--- src/rtl/row_enc_pkg.sv ---
// Shared definitions for the round-robin row encoder.
package row_enc_pkg;
  localparam int unsigned N_ROWS_DEF = 8;
  localparam int unsigned AW_DEF     = 3;

  typedef enum logic {IDLE, GRANT} row_enc_state_t;
  typedef logic [AW_DEF-1:0] row_addr_t;
endpackage

--- src/rtl/row_encoder_rr_pick.sv ---
// Combinational round-robin picker: first set bit of req searching upward from ptr.
module rr_pick #(
  parameter int unsigned N_ROWS = 8,
  parameter int unsigned AW     = $clog2(N_ROWS)
) (
  input  logic [N_ROWS-1:0] req,
  input  logic [AW-1:0]     ptr,
  output logic [AW-1:0]     idx,
  output logic              found,
  output logic              many
);
  logic [2*N_ROWS-1:0] dbl;
  logic [N_ROWS-1:0]   rot;
  logic [AW-1:0]       low;

  // Shifting the doubled vector gives a rotate-right by ptr.
  assign dbl = {req, req} >> ptr;
  assign rot = dbl[N_ROWS-1:0];

  always_comb begin
    low   = '0;
    found = 1'b0;
    for (int unsigned i = 0; i < N_ROWS; i++) begin
      if (rot[i] && !found) begin
        low   = AW'(i);
        found = 1'b1;
      end
    end
    many = |(rot & (rot - N_ROWS'(1)));
    // N_ROWS is a power of two, so AW-bit overflow is the modulo.
    idx  = low + ptr;
  end
endmodule

--- src/rtl/row_encoder.sv ---
// Registered round-robin 8-to-3 row encoder with sticky valid/ack grants.
module row_encoder
  import row_enc_pkg::*;
#(
  parameter int unsigned N_ROWS = N_ROWS_DEF,
  parameter int unsigned AW     = $clog2(N_ROWS)
) (
  input  logic              clk,
  input  logic              rst_n,
  input  logic              en_b,
  input  logic [N_ROWS-1:0] row_req,
  input  logic              ack,
  output logic [AW-1:0]     addr,
  output logic              valid,
  output logic [N_ROWS-1:0] grant,
  output logic              multi
);
  row_enc_state_t    state_q, state_d;
  logic [AW-1:0]     ptr_q, ptr_d;
  logic [AW-1:0]     addr_q, addr_d;
  logic [N_ROWS-1:0] grant_q, grant_d;
  logic              multi_q, multi_d;

  logic              accept;
  logic [N_ROWS-1:0] pick_req;
  logic [AW-1:0]     pick_ptr;
  logic [AW-1:0]     pick_idx;
  logic              pick_found;
  logic              pick_many;

  assign accept = (state_q == GRANT) && ack;

  // On an accepted grant, re-arbitrate with the advanced pointer and the granted row masked.
  always_comb begin
    pick_req = row_req;
    pick_ptr = ptr_q;
    if (accept) begin
      pick_req = row_req & ~grant_q;
      pick_ptr = addr_q + AW'(1);
    end
  end

  rr_pick #(
    .N_ROWS (N_ROWS),
    .AW     (AW)
  ) u_pick (
    .req   (pick_req),
    .ptr   (pick_ptr),
    .idx   (pick_idx),
    .found (pick_found),
    .many  (pick_many)
  );

  always_comb begin
    state_d = state_q;
    ptr_d   = ptr_q;
    addr_d  = addr_q;
    grant_d = grant_q;
    multi_d = multi_q;
    if (state_q == IDLE || accept) begin
      if (accept) begin
        ptr_d = pick_ptr;
      end
      if (!en_b && pick_found) begin
        state_d = GRANT;
        addr_d  = pick_idx;
        grant_d = N_ROWS'(1) << pick_idx;
        multi_d = pick_many;
      end else begin
        state_d = IDLE;
        grant_d = '0;
        multi_d = 1'b0;
      end
    end
  end

  always_ff @(posedge clk or negedge rst_n) begin
    if (!rst_n) begin
      state_q <= IDLE;
      ptr_q   <= '0;
      addr_q  <= '0;
      grant_q <= '0;
      multi_q <= 1'b0;
    end else begin
      state_q <= state_d;
      ptr_q   <= ptr_d;
      addr_q  <= addr_d;
      grant_q <= grant_d;
      multi_q <= multi_d;
    end
  end

  assign addr  = addr_q;
  assign valid = (state_q == GRANT);
  assign grant = grant_q;
  assign multi = multi_q;
endmodule

--- config.mk ---
export PLATFORM = ihp-sg13g2
export DESIGN_NAME = row_encoder
export DESIGN_NICKNAME = d
export VERILOG_FILES = /design/src/rtl/row_enc_pkg.sv /design/src/rtl/row_encoder_rr_pick.sv /design/src/rtl/row_encoder.sv
export SDC_FILE = /design/constraint.sdc
export NUM_CORES = 1
export LEC_CHECK = 0
export BUFFER_PORTS_ARGS = -buffer_cell sg13g2_buf_1
export CAP_MARGIN = 0
export CORE_MARGIN = 22
export CORE_UTILIZATION = 45
export DETAILED_ROUTE_END_ITERATION = 8
export PLACE_DENSITY_LB_ADDON = 0.1
export SLEW_MARGIN = 20
export SYNTH_ARGS = -nofsm -noshare
export SYNTH_HDL_FRONTEND = slang
export SYNTH_SLANG_ARGS = --single-unit
--- constraint.sdc ---
create_clock -name clk -period 6.1 [get_ports clk]
set_clock_uncertainty 0.15 [all_clocks]
set_input_delay 0.915 -clock clk [delete_from_list [all_inputs] [get_ports clk]]
set_output_delay 0.915 -clock clk [all_outputs]
set_load 0.05 [all_outputs]
== After elaboration in Yosys (flattened, before gate mapping) ==
Cells that the tools add are included.

* Flip-flop bits (word level): 16
* Input bits: 12
* Output and inout bits: 13
* Word-level logic and storage cells: 55

* Add/sub/neg operators: 3
* Shift-type cells: 2
* Multiplexer cells: 20
* Bitwise operators: 4
* Reduce and logical (&&, ||, !) cells: 21

{| class="wikitable"
|+ Operators by type and width
! operator !! count
|-
| AND 8 bit || 2
|-
| two-way mux 8 bit || 2
|-
| >> shifter 16 x 3 -> 8 bit || 1
|-
| two-way mux 3 bit || 5
|-
| two-way mux 1 bit || 11
|-
| logical AND 1 bit || 9
|-
| zero test 1 bit || 8
|-
| NOT 8 bit || 1
|-
| OR reduction 8 bit || 1
|-
| left shift 1 x 3 -> 8 bit, first input constant || 1
|-
| subtractor 8 x 1 -> 8 bit, second input constant || 1
|-
| two-way mux 2 bit || 2
|-
| AND reduction 2 bit || 2
|-
| adder 3 x 1 -> 3 bit, second input constant || 1
|-
| adder 3 bit || 1
|-
| logical OR 1 bit || 1
|-
| NOT 1 bit || 1
|}

== Depth between registers and ports, before layout ==
Gate-level depths: netlist of run 1.

* Depth after elaboration: 29
* Gate-level depth with buffers: 15
* Gate-level depth less buffers: 11

== Hierarchy ==
A second synthesis of run 1 with hierarchy kept.

* Cell total of the unflattened synthesis: 191
* Area, all modules: 3,022.7 µm²

{| class="wikitable"
|+ By module, submodules not included
! module !! times used !! cells each !! area each (µm²)
|-
| rr_pick || 1 || 110 || 1,669.2
|-
| row_encoder || 1 || 81 || 1,353.5
|}

== Least setup slack after synthesis of run 1 ==
OpenSTA, ideal clock, no wires.

* Path type: input to register
* From: input ack
* To: register grant_q[0] (netlist: grant[0])
* Arrival time: 2.521 ns
* Slack: 3.310 ns
* Cell stages on the path: 13
* Path through: buf_8 and2_1 buf_8 a21o_1 buf_1 buf_2 mux2_1 a221oi_1 a22oi_1 a21oi_2 xnor2_1 mux2_1 a21o_1

* Word-level cells in the longest chain between the ends: 28
* Elaborated cells between the ends (all ways): 38
* Classes of those cells: add/sub (1); shift (2); mux (18); reduce/logical (17)

{| class="wikitable"
|+ RTL lines
! what !! line !! RTL
|-
| from (decl) || row_encoder.sv:12 || <nowiki>input logic ack,</nowiki>
|-
| logical AND 1 bit (*) || row_encoder.sv:31 || <nowiki>assign accept = (state_q == GRANT) && ack;</nowiki>
|-
| two-way mux 8 bit / two-way mux 3 bit (equally long branches) || row_encoder.sv:37 || <nowiki>if (accept) begin</nowiki>
|-
| >> shifter 16 x 3 -> 8 bit || row_encoder_rr_pick.sv:17 || <nowiki>assign dbl = {req, req} >> ptr;</nowiki>
|-
| two-way mux 1 bit || row_encoder_rr_pick.sv:24 || <nowiki>if (rot[i] && !found) begin</nowiki>
|-
| zero test 1 bit || row_encoder_rr_pick.sv:24 ||
|-
| logical AND 1 bit || row_encoder_rr_pick.sv:24 ||
|-
| two-way mux 1 bit || row_encoder_rr_pick.sv:24 ||
|-
| zero test 1 bit || row_encoder_rr_pick.sv:24 ||
|-
| (+12 left out) || -- ||
|-
| logical AND 1 bit || row_encoder_rr_pick.sv:24 ||
|-
| two-way mux 1 bit || row_encoder_rr_pick.sv:24 ||
|-
| zero test 1 bit || row_encoder_rr_pick.sv:24 ||
|-
| logical AND 1 bit || row_encoder_rr_pick.sv:24 ||
|-
| two-way mux 3 bit || row_encoder_rr_pick.sv:24 ||
|-
| adder 3 bit || row_encoder_rr_pick.sv:31 || <nowiki>idx = low + ptr;</nowiki>
|-
| left shift 1 x 3 -> 8 bit || row_encoder.sv:67 || <nowiki>grant_d = N_ROWS'(1) << pick_idx;</nowiki>
|-
| two-way mux 8 bit || row_encoder.sv:64 || <nowiki>if (!en_b && pick_found) begin</nowiki>
|-
| to (signal assigned) || row_encoder.sv:88 || <nowiki>grant_q <= grant_d;</nowiki>
|-
| to (decl) || row_encoder.sv:21 || <nowiki>logic [N_ROWS-1:0] grant_q, grant_d;</nowiki>
|}

Every way passes the cells marked *; elsewhere a longest branch is shown, timed or not.
A chain may end at the register's enable or synchronous reset.

== Worst setup path in the final report of run 1 ==
* From: input ack
* To: register grant_q[1] (netlist: grant[1])

Same word-level chain as after synthesis.

==> results of run 1 <==
layer usage:
metal,up-vias,track usage,wire length (um)
Metal5,-,0,0
Metal4,0,0,180
Metal3,39,0.0868,2830
Metal2,812,0.162,3640
Metal1,869,-,-
power by group through the flow:
stage	clock, W	combinational [W]	sequential, W
floorplan	0	0.000361	0.000253
global placement	0	0.000484	0.000220
detailed placement	0	0.000477	0.000220
CTS	0.0000557	0.000481	0.000218
global route	0.0000603	0.000525	0.000221
finish	0.0000543	0.000483	0.000217
worst reg2reg max path: stages, from the launching register on:
cell and delay [ns]:
sg13g2_dfrbpq_1 0.22, sg13g2_buf_1 0.17, sg13g2_buf_1 0.18, sg13g2_mux2_2 0.17
sg13g2_inv_4 0.04, sg13g2_a221oi_1 0.32, sg13g2_a22oi_1 0.19, sg13g2_a221oi_1 0.18
sg13g2_a22oi_1 0.17, sg13g2_nor3_2 0.15, sg13g2_o21ai_1 0.09, sg13g2_a22oi_1 0.30
sg13g2_a21o_1 0.19
how the worst max path moves through the flow:
stage,end,depth (start not counted)
after floorplan,grant[0],13
after global placement,grant[1],13
after detailed placement,grant[0],13
after CTS,grant[1],13
after global routing,grant[1],13
final,grant[1],13
cells by family after synthesis:
logic type      count (synthesis)  synth area share
simple gates                   78             0.231
xor+xnor                        5            0.0243
flops                          16             0.262
compound gates                 81             0.286
buf+inv                        24            0.0867
mux                            18             0.110
final cells by class:
type                       count  area, um2  area share
timing repair buffer          38        276      0.0876
inverter                      11       67.1      0.0213
multi-input combinational    182       1950       0.619
sequential                    16        784       0.249
clock buffer                   5       72.6      0.0231
per-stage QoR:
| step | std cells | power, W | setup slack [ns] |
|---|---|---|---|
| floorplan | 222 | 0.000614 | 3.31 |
| global placement | 247 | 0.000704 | 2.65 |
| detailed placement | 247 | 0.000697 | 2.62 |
| CTS | 252 | 0.000754 | 2.80 |
| global route | 252 | 0.000807 | 2.59 |
| finish | 252 | 0.000755 | 2.78 |
placed cells by master (no fill, tap or decap), types with 10 or more instances in the layout:
cell / n
sg13g2_buf_1: 38
sg13g2_o21ai_1: 27
sg13g2_nand2_1: 24
sg13g2_a21oi_1: 22
sg13g2_mux2_1: 17
sg13g2_dfrbpq_1: 16
sg13g2_a21o_1: 13
sg13g2_and2_1: 12
sg13g2_nor2_1: 10
state kept, by name, summed over array words and instances, names as in the netlist:
| register | flops |
|---|---|
| multi | 1 |
| valid | 1 |
| ptr_q | 3 |
| grant | 8 |
| addr | 3 |
==> summary.txt, run 1 <==
Run status
  – Status: complete, no violations

Logic synthesis
  – Unique masters post-synth: 35
  – Synth Net Count: approximately 230
  – Post-synthesis register bit count: 16
  – Post-Syn Area: 2990 um2
  – Largest cells by area after synthesis: sg13g2_dfrbpq_1 (26%), sg13g2_mux2_1 (10%), sg13g2_o21ai_1 (8.2%), sg13g2_a21oi_1 (6.7%), sg13g2_nand2_1 (5.8%)
  – Most frequent cells after synthesis: sg13g2_o21ai_1 (27), sg13g2_nand2_1 (24), sg13g2_a21oi_1 (22)
  – Synthesis Warnings: 1
  – Average footprint of a synthesized cell: ~13 um2
  – Dominant synthesized flop cell: sg13g2_dfrbpq_1
  – Sequential share of the synthesized area: 0.262
  – Post-synth top area share: 0.262
  – Cell accounting for the most synthesized area: sg13g2_dfrbpq_1
  – Post-synthesis instance total: 222
  – Most used standard cell by instance count after synthesis: sg13g2_o21ai_1

Setup path
  – Startpoint Class: input pin
  – Data arrival, critical path: 3.23 ns
  – Type of the worst setup path: in -> reg
  – Critical Path Sink Type: flip-flop
  – Cell chain of the critical path: buf_1 > buf_1 > and2_1 > buf_1 > a21oi_2 > a221oi_1 > a22oi_1 > a221oi_1 > a22oi_1 > nor3_2 > o21ai_1 > a22oi_1 > a21o_1
  – Number of cells traversed by the worst register-to-register path: 12
  – Launching element of the worst setup path: ack
  – Buf/Inv on CP: 3
  – Required time at the endpoint of the critical path: about 6 ns
  – Reg-to-reg startpoint: addr[0]
  – CP max stage delay: between 0.3 and 0.4 ns
  – R2R setup slack: around 3.5 ns
  – CP Max Fanout: 8
  – Reg2Reg Capture Point: grant[1]
  – Crit path max-delay family: compound AO/OA/AOI/OAI gates
  – Slowest cell on crit path: sg13g2_a221oi_1

STA
  – Worst hold margin: approximately 0.14 ns
  – Final-layout setup total negative slack: 0 ns
  – Tmin final: 3.32 ns
  – Achievable clock frequency: around 0.30 GHz
  – Pin slew with the least headroom to its limit: ~0.36 ns
  – Number of endpoints with negative hold slack in the final report: 0
  – Pins Over Slew Limit: 0
  – Worst relative slew slack: 0.857
  – # setup viols final: 0
  – Period utilization: 0.544
  – RSZ-0062 raised after global routing: false
  – Max-fanout violation count: 0

Clocking
  – Hold-fix buffers at CTS: 0
  – Htree depth: 2
  – Maximum buffer depth of the clock tree: 2
  – CTS tree: done
  – Clock root buffer master: sg13g2_buf_4
  – Clock Sinks: 16
  – Clock transition time at the flip-flop clock pins of the worst setup and hold paths: about 0.040 ns
  – Count of instances resized after the clock tree is built: 0
  – CTS buffer count: 5
  – Skew-Pair Late Insertion Delay: approximately 0.18 ns
  – Buffers inserted during post-CTS setup optimization: 0

Finish
  – Fill cell instance count of the final layout: between 400 and 500
  – Final core utilization: 0.489
  – Fraction of layout cells with a size suffix above 1: 0.0556
  – Count of antenna diodes in the layout: 0
  – Post-route cell area: between 3000 and 4000 um2
  – Layout Nets: 266
  – Signed area change from the synthesized netlist to the final layout: 5.22%

Global route
  – Total track usage: 0.0599
  – Initial antenna violation count: 0
  – GRT Residual Overflow: 0
  – Number of global-route vias before repair: between 1.5k and 2k
  – First-pass GRT wire length: roughly 11,000 um
  – Pin count of the biggest net entering global routing: 9

Placement
  – Final weighted congestion of routability-driven global placement: ~0.51
  – Post-detailed-placement cell area: between 3000 and 4000 um2
  – Buffers on Ports: 24
  – Half-perimeter wire length after detailed placement: between 5000 and 6000 um

Min path
  – Worst-case hold path end point: multi
  – Origin of the worst min-delay path: multi
  – Count of cells along the worst hold path: 2
  – Hold Crit Class: reg -> reg

Floorplan
  – Top-level I/O count: 25
  – Core Region: 6440 um2
  – Standard-cell rows: 21
  – Die area: about 16,000 um2
  – Number of tapcells: 0
  – Die span in y: roughly 130 um
  – Starting density of the core: 0.465
  – Die outline width: ~130 um

Power
  – Power density over the cells: about 240 nW/um2
  – Switching Power: approximately 0.00035 W
  – Leakage power: approximately 210 nW
  – Power Internal: 0.000408 W
  – Part of the total power dissipated in sequential elements: 0.288
  – Gate power share: 0.640
  – Fraction of power consumed by the clock network: 0.072
  – Net Sw Frac: 0.459
  – Maximum VDD drop: between 2 and 2.5 mV

Job
  – Number of maximum-capacitance constraint violations: 0

Route
  – Routed vias: ~1.7k
  – First drt pass iteration count: 4
  – DRC errors left: 0
  – Remaining number of nets flagged by the antenna check after routing: 0
  – Via density per instance: approximately 6.8
  – Wire length after detailed routing: between 6000 and 7000 um
  – Initial drt markers: 71
  – WL/cell: 26.4 um
(Power assumes the default switching activity.)
==> inputs of run 2 (changes only) <==
Clock period 6.1 ns to 3 ns, I/O delays scaled along.
==> run 2 against run 1 <==
  * Hold slack got worse by 0.0067 ns
  * First-iteration DRC count grew 52%
  * Combinational power up 100%
==> summary.txt, run 2 (synthesis gave the netlist of run 1 again) <==
Route
  – Wire length after detailed routing: 6620 um (-0.35%)
  – Remaining number of nets flagged by the antenna check after routing: 0 (unchanged)
  – Metal3 wirelength from detailed routing: 2860 um (+1.1%)
  – Metal2 wire length: 3570 um (-2.0%)
  – DRC errors left: 0 (unchanged)
  – Via density per instance: 6.68 (-2.2%)
  – WL/cell: 26.2 um (-0.74%)
  – First drt pass iteration count: 4 (unchanged)
  – Routed vias: 1,689 (-1.8%)
  – Initial drt markers: 108 (+52%)
  – Detailed-routed wire length on Metal4: 196 um (+8.9%)

Run status
  – Status: complete, no violations

Finish
  – Highest-count cells in the layout ignoring fill and taps: sg13g2_buf_1 (39), sg13g2_o21ai_1 (27), sg13g2_nand2_1 (24)
  – Count of antenna diodes in the layout: 0 (unchanged)
  – Max FFs per register: 8 (unchanged)
  – Most common library cell in the layout ignoring fill and taps: sg13g2_buf_1
  – Fraction of layout cells with a size suffix above 1: 0.0553 (-0.000220)
  – Number of non-filler instances in the completed layout: 253 (+0.40%)
  – Register area: 784 um2 (unchanged)
  – Fill cell instance count of the final layout: 406 (-2.4%)
  – Multi-input gate area in the final layout: 1950 um2 (unchanged)
  – Signed area change from the synthesized netlist to the final layout: 5.46%
  – Layout Nets: 267 (+0.38%)

Setup path
  – Startpoint Class: input pin
  – CP max stage delay: 0.29 ns (-0.05 ns)
  – Required time at the endpoint of the critical path: 2.91 ns (-3.11 ns)
  – Data arrival, critical path: 2.57 ns (-0.66 ns)
  – Slowest cell on crit path: sg13g2_o21ai_1
  – Critical Path Sink Type: flip-flop
  – CP Max Fanout: 8 (unchanged)
  – R2R setup slack: 0.47 ns (-3.01 ns)
  – Type of the worst setup path: in -> reg
  – Crit path max-delay family: compound AO/OA/AOI/OAI gates
  – Cell chain of the critical path: buf_1 > and2_1 > buf_1 > mux2_1 > o21ai_1 > a21oi_1 > a221oi_1 > a22oi_1 > nor3_2 > a21oi_1 > a22oi_1 > a21o_1
  – Buf/Inv on CP: 2 (-1)

Global route
  – First-pass GRT wire length: 10,900 um (+2.2%)
  – Pin count of the biggest net entering global routing: 9 (unchanged)
  – Initial antenna violation count: 0 (unchanged)
  – Total track usage: 0.0617 (+0.00182)
  – GRT Residual Overflow: 0 (unchanged)
  – Number of global-route vias before repair: 1,727 (-0.75%)

STA
  – Worst relative slew slack: 0.857 (about the same)
  – Pins Over Slew Limit: 0 (unchanged)
  – Final-layout setup total negative slack: 0 ns (unchanged)
  – Pin slew with the least headroom to its limit: 0.357 ns (-0.00137 ns)
  – Period utilization: 0.885
  – # setup viols final: 0 (unchanged)
  – Max-fanout violation count: 0 (unchanged)
  – Worst hold margin: 0.133 ns (-0.00668 ns)
  – Least setup slack across all paths after layout: 0.344 ns (-2.44 ns)
  – Tmin final: 2.66 ns
  – RSZ-0062 raised after global routing: false
  – Achievable clock frequency: around 0.38 GHz
  – Number of endpoints with negative hold slack in the final report: 0 (unchanged)

Power
  – Leakage power: 215 nW (+1.4%)
  – Net Sw Frac: 0.460 (+0.000507)
  – Fraction of power consumed by the clock network: 0.072 (about the same)
  – Power Internal: 0.000831 W (+100%)
  – Maximum VDD drop: 3.71 mV (+53%)
  – Switching Power: 0.000708 W (+100%)
  – Power density over the cells: 488 nW/um2 (+100%)
  – Part of the total power dissipated in sequential elements: 0.288 (about the same)
  – Gate power share: 0.641 (about the same)
  – Final total power: 0.00154 W (+100%)

Clocking
  – Buffers inserted during post-CTS setup optimization: 0 (unchanged)
  – Clock root buffer master: sg13g2_buf_4
  – Clock transition time at the flip-flop clock pins of the worst setup and hold paths: 0.03 ns (about the same)
  – CTS tree: done
  – Clock Sinks: 16 (unchanged)
  – Count of instances resized after the clock tree is built: 0 (unchanged)
  – Htree depth: 2 (unchanged)
  – Skew-Pair Late Insertion Delay: 0.18 ns (about the same)
  – Maximum buffer depth of the clock tree: 2 (unchanged)
  – Hold-fix buffers at CTS: 0 (unchanged)
  – CTS buffer count: 5 (unchanged)

Floorplan
  – Die outline width: 126 um (unchanged)
  – Die area: 15,800 um2 (unchanged)
  – Top-level I/O count: 25 (unchanged)
  – Standard-cell rows: 21 (unchanged)
  – Starting density of the core: 0.465 (unchanged)
  – Number of tapcells: 0 (unchanged)
  – Die span in y: 126 um (unchanged)
  – Core Region: 6440 um2 (unchanged)

Job
  – Number of maximum-capacitance constraint violations: 0 (unchanged)

Placement
  – Worst slack at placement: 0.215 ns (-2.40 ns)
  – Placed Cells: 248 (+0.40%)
  – Final weighted congestion of routability-driven global placement: 0.518 (+1.4%)
  – Half-perimeter wire length after detailed placement: 5450 um (+0.91%)
  – Buffers on Ports: 24 (unchanged)

Min path
  – Hold Crit Class: reg -> reg
[run 2: changes by cell type in the layout (fill, tap and decap cells not counted), sizes merged]
cell | previous run | this run
buf | 43 | 44
[run 2: through the flow]
| step | instance area [um2] | utilization |
|---|---|---|
| floorplan | 2990 | - |
| global placement | 3080 | 0.479 |
| detailed placement | 3080 | 0.479 |
| CTS | 3160 | 0.490 |
| global route | 3160 | 0.490 |
| finish | 3160 | 0.490 |
[run 2: final timing paths]
kind / from / end / cells after the start
max: ack / grant[1] / 12
min: multi / multi / 2
max reg2reg: valid / grant[1] / 11
min reg2reg: multi / multi / 2
max in group asynchronous: rst_n / ptr_q[1] / 3
min in group asynchronous: rst_n / grant[5] / 1
[run 2: worst reg2reg max path, stage delays in order, from the launching register on]
cell and delay (ns):
sg13g2_dfrbpq_1 0.25, sg13g2_and2_1 0.19, sg13g2_buf_1 0.19, sg13g2_mux2_1 0.22, sg13g2_o21ai_1 0.29, sg13g2_a21oi_1 0.14
sg13g2_a221oi_1 0.12, sg13g2_a22oi_1 0.17, sg13g2_nor3_2 0.14, sg13g2_a21oi_1 0.10, sg13g2_a22oi_1 0.28, sg13g2_a21o_1 0.19
[run 2: cell type report]
| type | count | share of cell area |
|---|---|---|
| clock buffers | 5 | 0.0230 |
| inverters | 11 | 0.0213 |
| multi-input cells | 182 | 0.618 |
| flip-flops and latches | 16 | 0.248 |
| repair buffers | 39 | 0.0897 |
[run 2: per-layer routing]
metal	vias to the layer above	part of all wire	GRT usage
Metal5	-	0	0
Metal4	0	0.030	0
Metal3	31	0.43	0.0902
Metal2	789	0.54	0.166
Metal1	869	-	-
[run 2: power by group through the flow]
stage	Sequential, W	Clock (W)	Combinational [W]
global placement	0.000449	0	0.000986
finish	0.000443	0.000110	0.000986
global route	0.000452	0.000120	0.00109
floorplan	0.000514	0	0.000734
detailed placement	0.000447	0	0.000974
CTS	0.000444	0.000111	0.000982
==> inputs of run 3 (changes only) <==
==> constraint.sdc (replaced) <==
create_clock -name clk -period 3 [get_ports clk]
set_clock_uncertainty 0.15 [all_clocks]
set_input_delay 0.9 -clock clk [delete_from_list [all_inputs] [get_ports clk]]
set_output_delay 0.9 -clock clk [all_outputs]
set_load 0.05 [all_outputs]
==> run 3 against run 2 <==
  * Hold slack gained 0.0010 ns
  * Core utilization up 2.1 points
  * Non-clock buffer count increased by 14
  * Worst setup slack got worse by 0.18 ns
  * Critical path depth unchanged
  * Die area unchanged
  * Global-route usage increased by 0.16 points
  * Register-to-register slack better by 0.09 ns
  * Via count rose by 4.4%
  * First-iteration DRC count is 0.93% lower
  * Combinational power increased by 5%
  * Total power increased by 3.3%
  * Critical endpoint is now grant[0]
  * Highest routed layer unchanged
==> summary.txt, run 3 (synthesis gave the netlist of run 1 again) <==
Setup path
  – CP max stage delay: 0.25 ns (-0.04 ns)
  – Slowest cell on crit path: sg13g2_xnor2_1
  – Startpoint Class: input pin
  – Required time at the endpoint of the critical path: 2.92 ns (about the same)
  – Reg-to-reg startpoint: addr[0]
  – Number of cells traversed by the worst register-to-register path: 13 (+2)
  – Cell depth of the worst setup path: 12 (unchanged)
  – R2R setup slack: 0.56 ns (+0.09 ns)
  – Cell chain of the critical path: buf_1 > and2_1 > buf_2 > mux2_1 > o21ai_1 > a21o_1 > and2_1 > o21ai_1 > a21oi_2 > xnor2_1 > mux2_1 > a21o_1
  – Reg2Reg Capture Point: grant[0]
  – Buf/Inv on CP: 2 (unchanged)
  – CP Max Fanout: 7 (-1)
  – Crit path max-delay family: compound AO/OA/AOI/OAI gates
  – Critical Path Sink Type: flip-flop
  – Data arrival, critical path: 2.75 ns (+0.18 ns)
  – Type of the worst setup path: in -> reg

Floorplan
  – Core Region: 6440 um2 (unchanged)
  – Standard-cell rows: 21 (unchanged)
  – Starting density of the core: 0.465 (unchanged)
  – Die span in y: 126 um (unchanged)
  – Number of tapcells: 0 (unchanged)
  – Top-level I/O count: 25 (unchanged)
  – Die area: 15,800 um2 (unchanged)
  – Die outline width: 126 um (unchanged)

Global route
  – Number of global-route vias before repair: 1,757 (+1.7%)
  – First-pass GRT wire length: 11,100 um (+1.6%)
  – Pin count of the biggest net entering global routing: 9 (unchanged)
  – Total track usage: 0.0633 (+0.00156)
  – Initial antenna violation count: 0 (unchanged)
  – GRT Residual Overflow: 0 (unchanged)

Clocking
  – Buffers inserted during post-CTS setup optimization: 0 (unchanged)
  – Htree depth: 2 (unchanged)
  – Skew-Pair Late Insertion Delay: 0.18 ns (about the same)
  – Clock root buffer master: sg13g2_buf_4
  – Clock Sinks: 16 (unchanged)
  – CTS buffer count: 5 (unchanged)
  – Maximum buffer depth of the clock tree: 2 (unchanged)
  – Clock transition time at the flip-flop clock pins of the worst setup and hold paths: 0.03 ns (about the same)
  – Hold-fix buffers at CTS: 0 (unchanged)
  – Count of instances resized after the clock tree is built: 0 (unchanged)
  – CTS tree: done

Finish
  – Count of antenna diodes in the layout: 0 (unchanged)
  – Max FFs per register: 8 (unchanged)
  – Layout Nets: 281 (+5.2%)
  – Post-route cell area: 3290 um2 (+4.2%)
  – Fraction of layout cells with a size suffix above 1: 0.0749 (+0.0196)
  – Most common library cell in the layout ignoring fill and taps: sg13g2_buf_1
  – Highest-count cells in the layout ignoring fill and taps: sg13g2_buf_1 (47), sg13g2_o21ai_1 (27), sg13g2_nand2_1 (24)
  – Signed area change from the synthesized netlist to the final layout: 9.88%

STA
  – Number of endpoints with negative hold slack in the final report: 0 (unchanged)
  – # setup viols final: 0 (unchanged)
  – Period utilization: 0.945 (+0.0593)
  – Pins Over Slew Limit: 0 (unchanged)
  – Tmin final: 2.83 ns (+0.178 ns)
  – RSZ-0062 raised after global routing: false
  – Worst relative slew slack: 0.869 (+0.0114)
  – Achievable clock frequency: 0.353 GHz (-6.3%)
  – Pin slew with the least headroom to its limit: 0.329 ns (-0.0286 ns)
  – Worst hold margin: 0.134 ns (+0.00101 ns)
  – Max-fanout violation count: 0 (unchanged)

Placement
  – Post-detailed-placement cell area: 3220 um2 (+4.3%)
  – Final weighted congestion of routability-driven global placement: 0.513 (-0.95%)
  – Buffers on Ports: 24 (unchanged)
  – Half-perimeter wire length after detailed placement: 5730 um (+5.3%)

Power
  – Part of the total power dissipated in sequential elements: 0.279 (-0.009)
  – Maximum VDD drop: 7.33 mV (+98%)
  – Gate power share: 0.653 (+0.012)
  – Leakage power: 205 nW (-4.6%)
  – Power density over the cells: 484 nW/um2 (-0.88%)
  – Power Internal: 0.000874 W (+5.2%)
  – Net Sw Frac: 0.450 (-0.00995)
  – Fraction of power consumed by the clock network: 0.068 (-0.004)
  – Switching Power: 0.000716 W (+1.0%)

Route
  – Initial drt markers: 107 (-0.93%)
  – First drt pass iteration count: 4 (unchanged)
  – DRC errors left: 0 (unchanged)
  – WL/cell: 26.1 um (-0.29%)
  – Routed vias: 1,764 (+4.4%)
  – Remaining number of nets flagged by the antenna check after routing: 0 (unchanged)
  – Via density per instance: 6.61 (-1.0%)
  – Wire length after detailed routing: 6970 um (+5.2%)

Min path
  – Worst-case hold path end point: multi
  – Count of cells along the worst hold path: 2 (unchanged)
  – Hold Crit Class: reg -> reg
  – Origin of the worst min-delay path: multi

Job
  – Number of maximum-capacitance constraint violations: 0 (unchanged)

Run status
  – Status: complete, no violations
[run 3: power by group through the flow]
| stage | Combinational [W] | Sequential [W] | Clock (W) |
|---|---|---|---|
| 2_1_floorplan | 0.000734 | 0.000514 | 0 |
| 3_3_place_gp | 0.00104 | 0.000447 | 0 |
| 3_5_place_dp | 0.00103 | 0.000447 | 0 |
| 4_1_cts | 0.00104 | 0.000444 | 0.000110 |
| 5_1_grt | 0.00113 | 0.000453 | 0.000119 |
| 6_report | 0.00104 | 0.000443 | 0.000108 |
[run 3: worst max-delay path by stage]
stage               from  endpoint  slack [ns]
floorplan            ack  grant[0]        0.22
global placement     ack  grant[0]       -0.02
detailed placement   ack  grant[0]       -0.02
CTS                  ack  grant[0]        0.15
global route         ack  grant[5]        0.05
finish               ack  grant[0]        0.17
[run 3: layer usage]
layer	global-route usage	vias up	wire [um]
Metal1	-	897	-
Metal5	0	-	0
Metal4	0	0	264
Metal3	0.0940	53	3000
Metal2	0.168	814	3710
[run 3: cell type report]
type / instances / area (um2)
fillers: 418 / 3150
multi-input cells: 182 / 1950
flip-flops and latches: 16 / 784
repair buffers: 53 / 415
clock buffers: 5 / 72.6
inverters: 11 / 67.1
[run 3: worst register-to-register path, stage by stage, from the launching register on]
cell and delay (ns):
sg13g2_dfrbpq_1 0.22, sg13g2_buf_1 0.17, sg13g2_buf_1 0.15, sg13g2_buf_1 0.16, sg13g2_nand4_1 0.12, sg13g2_o21ai_1 0.09
sg13g2_o21ai_1 0.14, sg13g2_mux2_1 0.15, sg13g2_a221oi_1 0.15, sg13g2_a22oi_1 0.11, sg13g2_a21oi_2 0.14, sg13g2_xnor2_1 0.25
sg13g2_mux2_1 0.22, sg13g2_a21o_1 0.11
[run 3: metrics by stage]
stage / instances / TNS [ns] / total power [W] / utilization / worst slack [ns]
finish: 267 / 0 / 0.00159 / 0.511 / 0.166
global route: 267 / 0 / 0.00170 / 0.511 / 0.0520
CTS: 267 / 0 / 0.00159 / 0.511 / 0.152
detailed placement: 262 / -0.0263 / 0.00148 / 0.499 / -0.0194
global placement: 262 / -0.0371 / 0.00149 / 0.499 / -0.0243
floorplan: 222 / 0 / 0.00125 / - / 0.225
